`src/rtl/fifo_pkg.sv`:
```
// Shared definitions for the fifo and its write-side arbiter.
package fifo_pkg;

    localparam int DEFAULT_WIDTH = 8;

    typedef enum logic {
        IDLE  = 1'b0,
        BURST = 1'b1
    } arb_state_t;

endpackage

```
`src/rtl/rr_pick.sv`:
```
// Round-robin search: first requester after `last`, wrapping, with `last` itself tried last.
module rr_pick #(
    parameter int NREQ  = 4,
    parameter int IDX_W = 2
) (
    input  logic [NREQ-1:0]  req,
    input  logic [IDX_W-1:0] last,
    output logic             found,
    output logic [IDX_W-1:0] idx
);

    int cand;

    // Walk from farthest to nearest so the nearest hit overwrites earlier ones.
    always_comb begin
        found = 1'b0;
        idx   = '0;
        cand  = 0;
        for (int k = NREQ; k >= 1; k--) begin
            cand = (int'(last) + k) % NREQ;
            if (req[IDX_W'(cand)]) begin
                found = 1'b1;
                idx   = IDX_W'(cand);
            end
        end
    end

endmodule

```
`src/rtl/fifo_wr_arbiter.sv`:
```
// Round-robin, burst-limited arbiter feeding several requesters into one shared fifo.
module fifo_wr_arbiter
    import fifo_pkg::*;
#(
    parameter int WIDTH     = DEFAULT_WIDTH,
    parameter int NREQ      = 4,
    parameter int MAX_BURST = 4
) (
    input  logic                      clk,
    input  logic                      rst,
    input  logic [NREQ-1:0]           req,
    input  logic [NREQ*WIDTH-1:0]     req_data,
    output logic [NREQ-1:0]           ack,
    input  logic                      fifo_full,
    output logic                      write_en,
    output logic [WIDTH-1:0]          write_data,
    output logic                      busy,
    output logic [$clog2(NREQ)-1:0]   owner
);

    localparam int IDX_W = $clog2(NREQ);
    localparam int CNT_W = (MAX_BURST > 1) ? $clog2(MAX_BURST) : 1;

    arb_state_t       state;
    logic [IDX_W-1:0] owner_r;
    logic [IDX_W-1:0] last;
    logic [CNT_W-1:0] count;

    logic             pick_found;
    logic [IDX_W-1:0] pick_idx;
    logic [IDX_W-1:0] pick_from;
    logic             owner_req;
    logic             last_beat;
    logic             grant_end;

    assign busy      = (state == BURST);
    assign owner     = owner_r;
    assign owner_req = req[owner_r];
    assign write_en  = busy & owner_req & ~fifo_full;
    assign last_beat = (count == CNT_W'(MAX_BURST - 1));
    assign grant_end = busy & (~owner_req | (write_en & last_beat));

    // At a release the search starts after the outgoing owner, so it can only
    // win again when nobody else is asking.
    assign pick_from = busy ? owner_r : last;

    always_comb begin
        ack          = '0;
        ack[owner_r] = write_en;
    end

    assign write_data = busy ? req_data[int'(owner_r)*WIDTH +: WIDTH] : '0;

    rr_pick #(
        .NREQ  (NREQ),
        .IDX_W (IDX_W)
    ) u_rr_pick (
        .req   (req),
        .last  (pick_from),
        .found (pick_found),
        .idx   (pick_idx)
    );

    always_ff @(posedge clk) begin
        if (rst) begin
            state   <= IDLE;
            owner_r <= '0;
            count   <= '0;
            last    <= IDX_W'(NREQ - 1);
        end else begin
            case (state)
                IDLE: begin
                    if (pick_found) begin
                        state   <= BURST;
                        owner_r <= pick_idx;
                        count   <= '0;
                    end
                end
                BURST: begin
                    if (grant_end) begin
                        last  <= owner_r;
                        count <= '0;
                        if (pick_found) begin
                            owner_r <= pick_idx;
                        end else begin
                            state   <= IDLE;
                            owner_r <= '0;
                        end
                    end else if (write_en) begin
                        count <= count + 1'b1;
                    end
                end
                default: begin
                    state   <= IDLE;
                    owner_r <= '0;
                    count   <= '0;
                end
            endcase
        end
    end

endmodule

```
`config.mk`:
```
export PLATFORM = ihp-sg13g2
export DESIGN_NAME = fifo_wr_arbiter
export DESIGN_NICKNAME = d
export VERILOG_FILES = /design/src/rtl/fifo_pkg.sv /design/src/rtl/rr_pick.sv /design/src/rtl/fifo_wr_arbiter.sv
export SDC_FILE = /design/constraint.sdc
export NUM_CORES = 1
export LEC_CHECK = 0
export BUFFER_PORTS_ARGS = -buffer_cell sg13g2_buf_2
export CAP_MARGIN = 5
export CELL_PAD_IN_SITES_DETAIL_PLACEMENT = 1
export CELL_PAD_IN_SITES_GLOBAL_PLACEMENT = 1
export CORE_UTILIZATION = 32
export CTS_CLUSTER_SIZE = 7
export DETAILED_ROUTE_END_ITERATION = 10
export GPL_TIMING_DRIVEN = 0
export PLACE_DENSITY = 0.81
export SYNTH_ARGS = -nofsm -noshare
export SYNTH_HDL_FRONTEND = slang
export SYNTH_SLANG_ARGS = --single-unit
```
`constraint.sdc`:
```
create_clock -name clk -period 1.1 [get_ports clk]
set_input_delay 0.055 -clock clk [delete_from_list [all_inputs] [get_ports clk]]
set_output_delay 0.055 -clock clk [all_outputs]
set_load 0.02 [all_outputs]
```
-- Word level (Yosys, flattened, before mapping)
Cells that the tools add are included.
- reduce and logical (&&, ||, !) cells: 4
- $lt $le $gt $ge: 6
- bitwise operators: 9
- shift operators: 1
- add/subtract/negate cells: 5
- equality and inequality tests: 4
- muxes and demuxes: 37
- operator list (operator ; count):
    variable part select 32 x 6 -> 8 bit ; 1
    two-way mux 2 bit ; 11
    < comparator 2 x 4 -> 1 bit, second input constant ; 4
    two-way mux 1 bit ; 16
    binary-select mux 1 bit (select 2 bit) ; 5
    two-way mux 8 bit ; 1
    case mux 2 bit (2 select lines) ; 2
    adder 2 x 1 -> 2 bit, second input constant ; 3
    AND reduction 2 bit ; 3
    adder 2 bit, second input constant ; 2
    bitwise AND 1 bit ; 4
    bitwise AND 4 bit ; 1
    < comparator 2 x 3 -> 1 bit, second input constant ; 1
    inequality test 3 x 2 -> 1 bit, second input constant ; 1
    NOT 1 bit ; 3
    demux 1 bit (select 2 bit) ; 1
    equality test 2 bit, second input constant ; 1
    >= comparator 2 x 1 -> 1 bit, second input constant ; 1
    inequality test 2 x 1 -> 1 bit, second input constant ; 1
    inequality test 2 bit, second input constant ; 1
    case mux 1 bit (2 select lines) ; 1
    logical AND 1 bit ; 1
    OR 1 bit ; 1
- register bits: 7
- input port bits: 39
- logic and storage cells: 70

-- Depth between registers and ports, before layout
Gate-level depths: netlist (run 1).
- depth in word-level cells: 12
- depth in mapped cells: 6

-- Hierarchy
From an unflattened synthesis (run 1), not the netlist that was laid out.
- cell total of the unflattened synthesis: 89
- area total of the unflattened synthesis: 1406.1 um^2
- by module, submodules not included (module ; area an instance (um^2) ; sequential area each (um^2) ; times used ; cells an instance):
    fifo_wr_arbiter ; 1264.6 ; 342.9 ; 1 ; 74
    rr_pick ; 141.5 ; 0.0 ; 1 ; 15

-- Least setup slack after synthesis (run 1)
Ideal clock, no wire load.
- path type: flip-flop to output port
- start: register owner_r[1], in the netlist owner[1]
- end: output port ack[1]
- setup slack: 0.076 ns
- path buffers: 0
- stages on the path, launching flop included: 5
- data required time: 1.045 ns
- arrival time: 0.969 ns
- path through: dfrbpq_1 > mux4_1 > nand2_1 > nor2_2 > and3_1
- word-level cells in the longest chain between the ends: 5
- elaborated cells on any way between the ends: 10
- those cells by class: order compare: 2; mux: 4; bitwise: 3; reduce/logical: 1
- RTL lines (what ; RTL line ; source):
    from (decl) ; fifo_wr_arbiter.sv:25 ; logic [IDX_W-1:0] owner_r;
    from (signal assigned) ; fifo_wr_arbiter.sv:75 ; owner_r <= pick_idx;
    from (signal assigned) ; fifo_wr_arbiter.sv:84 ; owner_r <= pick_idx;
    binary-select mux 1 bit (select 2 bit) ; fifo_wr_arbiter.sv:38 ; assign owner_req = req[owner_r];
    two-way mux 1 bit (not written as such) ; fifo_wr_arbiter.sv:38 ;
    bitwise AND 1 bit (2 in a row) ; fifo_wr_arbiter.sv:39 ; assign write_en = busy & owner_req & ~fifo_full;
    via write_en ; fifo_wr_arbiter.sv:15 ; output logic write_en,
    bitwise AND 4 bit (no line) ; n/a ;
    to (decl) ; fifo_wr_arbiter.sv:13 ; output logic [NREQ-1:0] ack,
The timed path passes the listed nets, and every way through them passes these cells. The select of a mux whose other input is x is not followed.

-- Worst setup path after layout (run 1)
- start: register owner_r[1], in the netlist owner[1]
- end: output port ack[3]
- word-level cells in the longest chain between the ends: 5
- elaborated cells on any way between the ends: 10
- those cells by class: order compare: 2; mux: 4; bitwise: 3; reduce/logical: 1
- RTL lines (what ; RTL line ; source):
    < comparator 2 x 3 -> 1 bit (not written as such), or another cell as far along ; fifo_wr_arbiter.sv:49 ; ack[owner_r] = write_en;
    logical AND 1 bit (not written as such) / two-way mux 1 bit (equally long branches) ; fifo_wr_arbiter.sv:49, fifo_wr_arbiter.sv:38 ;
    two-way mux 1 bit (not written as such) / bitwise AND 1 bit (equally long branches) ; fifo_wr_arbiter.sv:49, fifo_wr_arbiter.sv:39 ;
    demux 1 bit (select 2 bit) / bitwise AND 1 bit (equally long branches) ; fifo_wr_arbiter.sv:49, fifo_wr_arbiter.sv:39 ;
    bitwise AND 4 bit (no line) (*) ; n/a ;
Every way passes the cells marked *; elsewhere a longest branch is shown, timed or not. The select of a mux whose other input is x is not followed.

==> results of run 1 <==
[power breakdown]
group | switching (W) | total [W] | internal [W]
Combinational | 0.000229 | 0.000565 | 0.000336
Clock | 0.0000635 | 0.000120 | 0.0000567
Sequential | 0.0000136 | 0.000383 | 0.000369
Total | 0.000306 | 0.00107 | 0.000762
[cell usage after synthesis, drive strengths merged]
cell    count
and2        9
mux4        9
a21oi       8
dfrbpq      7
inv         7
nor2        7
o21ai       7
buf         6
nand2       4
nor3        4
nand3       3
a21o        2
and3        2
mux2        2
nand2b      2
nor4        2
and4        1
nand3b      1
nand4       1
nor2b       1
tiehi       1
[sequential cells by signal, indices dropped and copies added, names as in the netlist]
register  flops
count         2
last          2
owner         2
busy          1
[worst max path at each step]
stage / slack [ns] / from / to
floorplan: 0.08 / owner[1] / ack[1]
global placement: 0.06 / owner[1] / owner[1]
detailed placement: -0.08 / owner[0] / write_data[6]
CTS: 0.0002 / owner[1] / ack[1]
global route: -0.08 / owner[1] / ack[3]
finish: -0.02 / owner[1] / ack[3]
[cell type report]
type / count / area share
Sequential cell: 7 / 0.152
Clock buffer: 3 / 0.0119
Inverter: 7 / 0.0167
Multi-Input combinational cell: 65 / 0.401
Clock inverter: 1 / 0.00239
Buffer: 6 / 0.0477
Tie cell: 7 / 0.0223
Timing Repair Buffer: 73 / 0.346
[per-stage QoR]
stage / cell area (sq um) / total power [W] / TNS (ns) / std cells / hold slack [ns]
floorplan: 1400 / 0.000673 / 0 / 92 / 0.159
global placement: 1890 / 0.000795 / 0 / 145 / 0.299
detailed placement: 1910 / 0.000815 / -0.375 / 149 / 0.239
CTS: 2050 / 0.000975 / 0 / 161 / 0.0689
global route: 2280 / 0.00112 / -0.435 / 169 / 0.0644
finish: 2280 / 0.00107 / -0.0366 / 169 / 0.0673
[what timing repair did]
action / in CTS / in global routing
hold endpoints to repair: 0 / 0
setup buffers: 8 / 8
resized for setup: 9 / 17
pin swaps: 3 / 8
setup endpoints to repair: 14 / 16
[kinds of logic (layout without fill, tap and decap cells)]
| kind of cell | after synthesis | after routing | share of synthesized area |
|---|---|---|---|
| buffers and inverters | 13 | 90 | 0.0853 |
| AO/OA/AOI/OAI | 17 | 17 | 0.123 |
| flip-flops | 7 | 7 | 0.252 |
| multiplexers | 11 | 11 | 0.279 |
| other | 1 | 7 | 0.00533 |
| AND/OR/NAND/NOR | 37 | 37 | 0.256 |
[routing by layer]
| layer | part of all wire | global-route usage | vias up |
|---|---|---|---|
| Metal2 | 0.48 | 0.138 | 416 |
| Metal1 | - | - | 486 |
| Metal3 | 0.52 | 0.110 | 10 |
| Metal4 | 0.0078 | 0 | 0 |
| Metal5 | 0 | 0 | - |
[worst register-to-register path: cells and delay by family (launching register included)]
| kind | cells | stage delay [ns] |
|---|---|---|
| AND/OR/NAND/NOR | 3 | 0.25 |
| multiplexers | 1 | 0.26 |
| buffers and inverters | 2 | 0.16 |
| AO/OA/AOI/OAI | 1 | 0.07 |
| flip-flops | 1 | 0.21 |
==> run_results.csv, run 1 <==
group,metric,value,unit
clock_network,cts_buffers,3,
drt,drt-metal2-wl,2310,um
timing,drv_fanout,0,
run_status,outcome,"finished, violations left",
placed_design,gp_congestion,0.515,
clock_network,cts_tree,"done",
logic_synthesis,syn_area_per_cell,15.8,sq um
clock_network,cts.sinks,7,
worst_setup_path,worstSetupPathType,"register to primary output",
cells_and_area,seq_area,347,sq um
worst_setup_path,path_depth,5,
logic_synthesis,ys_ff_latch,7,
global_route,antenna_found_initial,0,
cells_and_area,area_growth,67.6,%
run_status,failed_checks,"negative setup slack",
timing,slew_headroom,0.902,
worst_hold_path,hold_path_end,"owner[0]",
logic_synthesis,ys_seq_area_frac,0.252,
worst_setup_path,critPathMaxFanout,5,
timing,timing.final.max_slew_violations,0,
clock_network,cts_root_buf,"buf_2",
pwr,ir_drop,0.00295,V
worst_setup_path,reg2reg_to,"count[0]",
worst_setup_path,cpLargestDelayFamily,"simple AND/OR/NAND/NOR gates",
logic_synthesis,yosysWarnings,1,
worst_setup_path,startpoint_type,"register",
worst_setup_path,worstPathArrival,1.06,ns
timing,timing.fmax,894,MHz
cells_and_area,layout_commonest_cell,"buf_2",
drt,antenna_left,0,
worst_setup_path,r2r_slack,0.02,ns
drt,drc,0,
floorplanning,start_util,0.347,
drt,wl_metal3,2510,um
logic_synthesis,synthCells,86,
clock_network,clk_pin_slew,0.06,ns
logic_synthesis,synthTopCellsByArea,"dfrbpq_1 25%, mux4_1 25%, and2_1 6.0%",
timing,hold_viol_final,0,
worst_setup_path,required,1.04,ns
worst_hold_path,hold_start,"rst",
cells_and_area,final_cell_mix,"53 x buf_2, 16 x buf_1, 12 x buf_8, 9 x mux4_1, 9 x and2_1",
global_route,grt_pass1_vias,965,
timing,rsz0062_at_grt,"true",
worst_hold_path,worst_hold_path_type,"primary input to register",
floorplanning,core-area,0.00392,sq mm
drt,wl_metal4,38,um
floorplanning,taps,0,
global_route,overflow,0,
worst_setup_path,slowest_stage,"mux4_1",
drt,num_vias,912,
logic_synthesis,syn_area,0.00136,sq mm
global_route,grt_pass1_wl,6600,um
global_route,grt_usage,0.0614,
timing,finalCritPeriodShare,1.02,
placed_design,dp_hpwl,3880,um
floorplanning,die_area,0.0100,sq mm
pwr,p_leak,101,nW
worst_setup_path,cpPeakStageDelay,0.26,ns
placed_design,io_buffers,53,
floorplanning,ioPinCount,55,
logic_synthesis,netlist.area_leader.share,0.252,
drt,vias_per_cell,5.40,
worst_setup_path,endpoint_kind,"primary output",
timing,setup_slack,-0.0183,ns
drt,drt_iter0_drc,96,
cells_and_area,utilization,0.582,
cells_and_area,nNetsFinal,209,
timing,period_minus_slack,1.12,ns
floorplanning,die_h,100,um
cells_and_area,nFillCells,293,
floorplanning,die_x,100,um
cells_and_area,multi_input_area,914,sq um
clock_network,hold_buffers,0,
drt,drt_wl_total,4860,um
global_route,grt_max_degree,9,
cells_and_area,antenna_cells,0,
worst_hold_path,min_delay_path_depth,2,
worst_setup_path,cp_cell_sequence,"mux4_1 > nand2_2 > nor2_2 > and3_1 > buf_8",
floorplanning,rows,16,
logic_synthesis,yosysTopAreaCell,"dfrbpq_1",
drt,dr.pass1.iters,4,
pwr,powerDensity,468,mW/mm^2
job,max-cap-violations,0,
timing,tightestPinTransition,0.246,ns
worst_setup_path,reg2reg_depth,7,
worst_setup_path,path_buf_inv,1,
clock_network,clock_latency,0.16,ns
clock_network,cts_htree_levels,1,
timing,setup_viol,2,
clock_network,clockBufferDepth,2,
timing,fin_worst_skew,0.00960,ns
cells_and_area,final_layout_size_suffix_gt1_frac,0.438,
placed_design,dpl_worst_slack,-0.0813,ns
worst_setup_path,r2r-start,"owner[1]",
drt,wire_per_inst,28.7,um
logic_synthesis,synth.distinct_cells,26,
Note: power is estimated with default switching activity, not from simulation.
==> inputs of run 2 (changes only) <==
BUFFER_PORTS_ARGS = default   (was -buffer_cell sg13g2_buf_2)
CORE_AREA = 18 18 81 84   (was default)
CORE_UTILIZATION = default   (was 32)
DIE_AREA = 0 0 99 102   (was default)
DONT_BUFFER_PORTS = 1   (was default)
PLACE_DENSITY = 0.64   (was 0.81)
==> run_results.csv, run 2 (synthesis results as in run 1) <==
group,metric,value,unit
worst_hold_path,min_delay_path_depth,3,
timing,fin_worst_skew,0.00193,ns
drt,drt_iter0_drc,58,
pwr,pwr-share-comb,0.415,
cells_and_area,antenna_cells,0,
worst_setup_path,cpPeakStageDelay,0.26,ns
run_status,failed_checks,"negative setup slack",
worst_setup_path,endpoint_kind,"primary output",
global_route,metal2_usage,0.115,
clock_network,cts_tree,"done",
placed_design,gp_congestion,0.524,
worst_setup_path,reg2reg_to,"owner[1]",
timing,period_minus_slack,1.20,ns
timing,timing.final.max_slew_violations,0,
worst_setup_path,worstSetupPathType,"register to primary output",
floorplanning,die_h,102,um
drt,antenna_left,0,
cells_and_area,nNetsFinal,143,
pwr,ir_drop,0.00216,V
worst_setup_path,cpLargestDelayFamily,"simple AND/OR/NAND/NOR gates",
floorplanning,rows,17,
floorplanning,ioPinCount,55,
floorplanning,die_area,0.0101,sq mm
placed_design,dpl_worst_slack,-0.127,ns
worst_setup_path,worstPathArrival,1.14,ns
cells_and_area,area_growth,14.3,%
worst_hold_path,hold_start,"fifo_full",
clock_network,clock_latency,0.15,ns
drt,vias_per_cell,6.50,
clock_network,cts_root_buf,"buf_2",
cells_and_area,layout_commonest_cell,"mux4_1",
placed_design,dp_hpwl,3100,um
worst_setup_path,slowest_stage,"mux4_1",
placed_design,io_buffers,0,
job,max-cap-violations,0,
worst_setup_path,cp_cell_sequence,"mux4_1 > nand2_2 > nor2_2 > and3_2",
drt,drt_wl_total,3570,um
worst_setup_path,path_buf_inv,0,
global_route,grt_pass1_wl,5060,um
drt,wire_per_inst,34.7,um
pwr,p_int,0.000631,W
worst_setup_path,r2r_slack,-0.07,ns
worst_setup_path,critPathMaxFanout,6,
pwr,seqPwrFrac,0.446,
pwr,powerDensity,568,mW/mm^2
timing,hold_viol_final,0,
cells_and_area,final_layout_size_suffix_gt1_frac,0.233,
timing,drv_fanout,0,
worst_hold_path,hold_path_end,"count[1]",
worst_setup_path,startpoint_type,"register",
worst_setup_path,r2r-start,"owner[1]",
drt,num_vias,670,
pwr,p_leak,153,nW
global_route,overflow,0,
timing,tightestPinTransition,0.421,ns
pwr,clkPwrFrac,0.139,
drt,drc,0,
global_route,grt_max_degree,9,
timing,finalCritPeriodShare,1.09,
clock_network,cts_buffers,3,
floorplanning,core-area,0.00401,sq mm
pwr,switching_power,0.000252,W
floorplanning,taps,0,
worst_setup_path,required,1.04,ns
timing,slew_headroom,0.832,
timing,setup_slack,-0.0986,ns
cells_and_area,nFillCells,290,
run_status,outcome,"finished, violations left",
clock_network,cts.sinks,7,
drt,dr.pass1.iters,4,
global_route,gr-max-usage-layer,"Metal2",
timing,setup_viol,6,
timing,timing.fmax,834,MHz
floorplanning,start_util,0.339,
clock_network,cts_htree_levels,1,
clock_network,clockBufferDepth,2,
global_route,grt_use_metal4,0,
floorplanning,die_x,99,um
clock_network,clk_pin_slew,0.05,ns
global_route,grt_usage,0.0472,
worst_setup_path,reg2reg_depth,6,
cells_and_area,utilization,0.388,
pwr,p_sw_frac,0.285,
timing,rsz0062_at_grt,"true",
global_route,grt_pass1_vias,678,
cells_and_area,final_cell_mix,"9 x mux4_1, 8 x inv_1, 7 x o21ai_1, 7 x tiehi",
global_route,antenna_found_initial,0,
global_route,use_metal3,0.0773,
worst_hold_path,worst_hold_path_type,"primary input to register",
==> run 2: changes by cell type in the layout (fill, tap and decap cells not counted), sizes merged <==
| cell | delta |
|---|---|
| buf | -66 |
==> run 2: metrics by stage <==
stage | cells | setup TNS (ns) | total power (W) | area, sq um | hold WS [ns]
finish | 103 | -0.423 | 0.000882 | 1550 | 0.0720
detailed placement | 96 | -1.15 | 0.000728 | 1430 | 0.176
global placement | 92 | -0.534 | 0.000717 | 1400 | 0.179
CTS | 103 | -0.529 | 0.000875 | 1520 | 0.0638
global route | 103 | -0.913 | 0.000929 | 1550 | 0.0679
floorplan | 92 | 0 | 0.000673 | 1400 | 0.159
==> run 2: how the worst max path moves through the flow <==
stage | slack (ns) | start | endpoint | depth (start not counted)
4_1_cts | -0.13 | owner[1] | ack[3] | 4
3_5_place_dp | -0.13 | owner[1] | ack[3] | 4
3_3_place_gp | -0.12 | owner[1] | ack[3] | 4
6_report | -0.1 | owner[1] | ack[3] | 4
2_1_floorplan | 0.08 | owner[1] | ack[1] | 4
5_1_grt | -0.17 | owner[1] | ack[3] | 4
==> run 2: final cells by class <==
| type | instances | area (sq um) | share of cell area |
|---|---|---|---|
| multi-input combinational | 65 | 916 | 0.589 |
| sequential | 7 | 347 | 0.223 |
| timing repair buffer | 8 | 102 | 0.0653 |
| buffer | 5 | 68.9 | 0.0443 |
| tie | 7 | 50.8 | 0.0327 |
| inverter | 7 | 38.1 | 0.0245 |
| clock buffer | 3 | 27.2 | 0.0175 |
| clock inverter | 1 | 5.44 | 0.00350 |
==> run 2: routing by layer <==
layer / part of all wire / wire length, um
Metal3: 0.53 / 1910
Metal4: 0.0031 / 11
Metal2: 0.46 / 1660
Metal5: 0 / 0
==> run 2: timing repair <==
item                       4_1_cts  5_1_grt
setup endpoints to repair       17       16
resized for setup               11        8
hold buffers                     0        0
hold endpoints to repair         0        0
setup buffers                    3        1
pin swaps                        4        4
==> run 2: worst min-delay path, stage by stage <==
cell,delay (ns)
nor2b_1,0.03
nand4_1,0.06
a21oi_2,0.05
==> run 2: power by group through the flow <==
stage | clock network (W) | logic, W | registers (W)
finish | 0.000122 | 0.000367 | 0.000394
global route | 0.000141 | 0.000392 | 0.000396
CTS | 0.000128 | 0.000353 | 0.000394
detailed placement | 0 | 0.000331 | 0.000397
global placement | 0 | 0.000320 | 0.000397
floorplan | 0 | 0.000283 | 0.000391
==> inputs of run 3 (changes only) <==
SETUP_SLACK_MARGIN = 0.2   (was default)
==> run_results.csv, run 3 (synthesis results as in run 1) <==
group,metric,value,unit
run_status,outcome,"finished, violations left",
run_status,failed_checks,"negative setup slack",
worst_hold_path,min_delay_path_depth,3,
clock_network,cts_htree_levels,1,
global_route,gr-max-usage-layer,"Metal2",
global_route,metal2_usage,0.126,
global_route,antenna_found_initial,0,
pwr,p_int,0.000685,W
floorplanning,die_area,0.0101,sq mm
job,max-cap-violations,0,
drt,drc,0,
worst_setup_path,worstPathArrival,1.16,ns
global_route,grt_usage,0.0520,
timing,hold_viol_final,0,
pwr,powerDensity,564,mW/mm^2
worst_setup_path,startpoint_type,"register",
global_route,grt_use_metal4,0,
floorplanning,taps,0,
clock_network,cts_root_buf,"buf_2",
timing,setup-tns-final,-0.523,ns
pwr,p_leak,147,nW
cells_and_area,nNetsFinal,148,
clock_network,cts.sinks,7,
drt,drt_iter0_drc,67,
timing,fin_worst_skew,0.000629,ns
cells_and_area,seq_area,348,sq um
placed_design,dp_hpwl,3150,um
global_route,grt_max_degree,9,
floorplanning,die_x,99,um
worst_setup_path,reg2reg_depth,8,
floorplanning,start_util,0.339,
placed_design,io_buffers,0,
clock_network,clock_latency,0.16,ns
cells_and_area,multi_input_area,927,sq um
drt,antenna_left,0,
floorplanning,core-area,0.00401,sq mm
timing,slew_headroom,0.895,
timing,setup_viol,6,
drt,vias_per_cell,6.31,
timing,whs,0.0621,ns
worst_setup_path,required,1.04,ns
pwr,clkPwrFrac,0.129,
pwr,ir_drop,0.00420,V
global_route,grt_pass1_wl,5490,um
timing,rsz0062_at_grt,"true",
floorplanning,rows,17,
timing,period_minus_slack,1.21,ns
clock_network,cts_buffers,3,
clock_network,clockBufferDepth,2,
timing,tightestPinTransition,0.263,ns
cells_and_area,area_growth,23.9,%
timing,setup_slack,-0.115,ns
pwr,p_sw_frac,0.279,
global_route,use_metal3,0.0862,
drt,dr.pass1.iters,2,
worst_hold_path,worst_hold_path_type,"primary input to register",
drt,num_vias,681,
drt,wire_per_inst,35.2,um
drt,drt_wl_total,3800,um
global_route,overflow,0,
worst_setup_path,endpoint_kind,"primary output",
floorplanning,die_h,102,um
clock_network,hold_buffers,0,
pwr,switching_power,0.000265,W
pwr,pwr-share-comb,0.455,
cells_and_area,antenna_cells,0,
timing,finalCritPeriodShare,1.10,
timing,timing.final.max_slew_violations,0,
floorplanning,ioPinCount,55,
worst_setup_path,critPathMaxFanout,6,
cells_and_area,nFillCells,285,
worst_setup_path,worstSetupPathType,"register to primary output",
placed_design,gp_congestion,0.499,
placed_design,dpl_worst_slack,-0.0688,ns
clock_network,clk_pin_slew,0.05,ns
timing,drv_fanout,0,
cells_and_area,final_layout_size_suffix_gt1_frac,0.278,
cells_and_area,final_cell_mix,"9 x buf_1, 9 x mux4_1, 8 x inv_1",
cells_and_area,utilization,0.420,
clock_network,cts_tree,"done",
timing,timing.fmax,823,MHz
pwr,seqPwrFrac,0.415,
global_route,grt_pass1_vias,726,
-- run 3: per-layer routing --
layer   wire, um  part of all wire
Metal2      1790              0.47
Metal4        28            0.0074
Metal5         0                 0
Metal3      1980              0.52
-- run 3: path summary, 6_finish.rpt --
kind	start	endpoint	slack (ns)
hold / removal	fifo_full	count[1]	0.06
setup reg to reg	owner[1]	owner[1]	-0.11
setup / recovery	owner[1]	ack[1]	-0.11
hold reg to reg	count[1]	count[1]	0.31
-- run 3: power groups by stage --
| stage | Combinational (W) | Sequential (W) | Clock [W] |
|---|---|---|---|
| after floorplan | 0.000286 | 0.000395 | 0 |
| final | 0.000433 | 0.000395 | 0.000123 |
| after CTS | 0.000409 | 0.000396 | 0.000128 |
| after global routing | 0.000462 | 0.000398 | 0.000141 |
| after detailed placement | 0.000336 | 0.000401 | 0 |
| after global placement | 0.000322 | 0.000400 | 0 |
-- run 3: critical path: stages (launching register included) --
cell      delay (ns)
dfrbpq_2        0.25
mux4_1          0.25
nand2_2         0.07
nor2_2          0.19
and3_2          0.24
-- run 3: what timing repair did --
action | CTS | global route
setup endpoints to repair | 19 | 19
pin swaps | 7 | 7
resized for setup | 17 | 3
setup buffers | 5 | 3
-- run 3: metrics by stage --
stage / instance area (sq um) / total power, W / std cells
after floorplan: 1430 / 0.000681 / 92
after global placement: 1430 / 0.000722 / 92
after detailed placement: 1460 / 0.000736 / 96
after CTS: 1640 / 0.000933 / 105
after global routing: 1690 / 0.00100 / 108
final: 1690 / 0.000951 / 108
-- run 3: final cells by class --
| type | count | share of cell area |
|---|---|---|
| plain buffers | 6 | 0.0549 |
| clock buffers | 3 | 0.0161 |
| clock inverters | 1 | 0.00323 |
| inverters | 7 | 0.0226 |
| multi-input cells | 65 | 0.550 |
| flip-flops and latches | 7 | 0.207 |
| tie cells | 7 | 0.0301 |
| repair buffers | 12 | 0.116 |
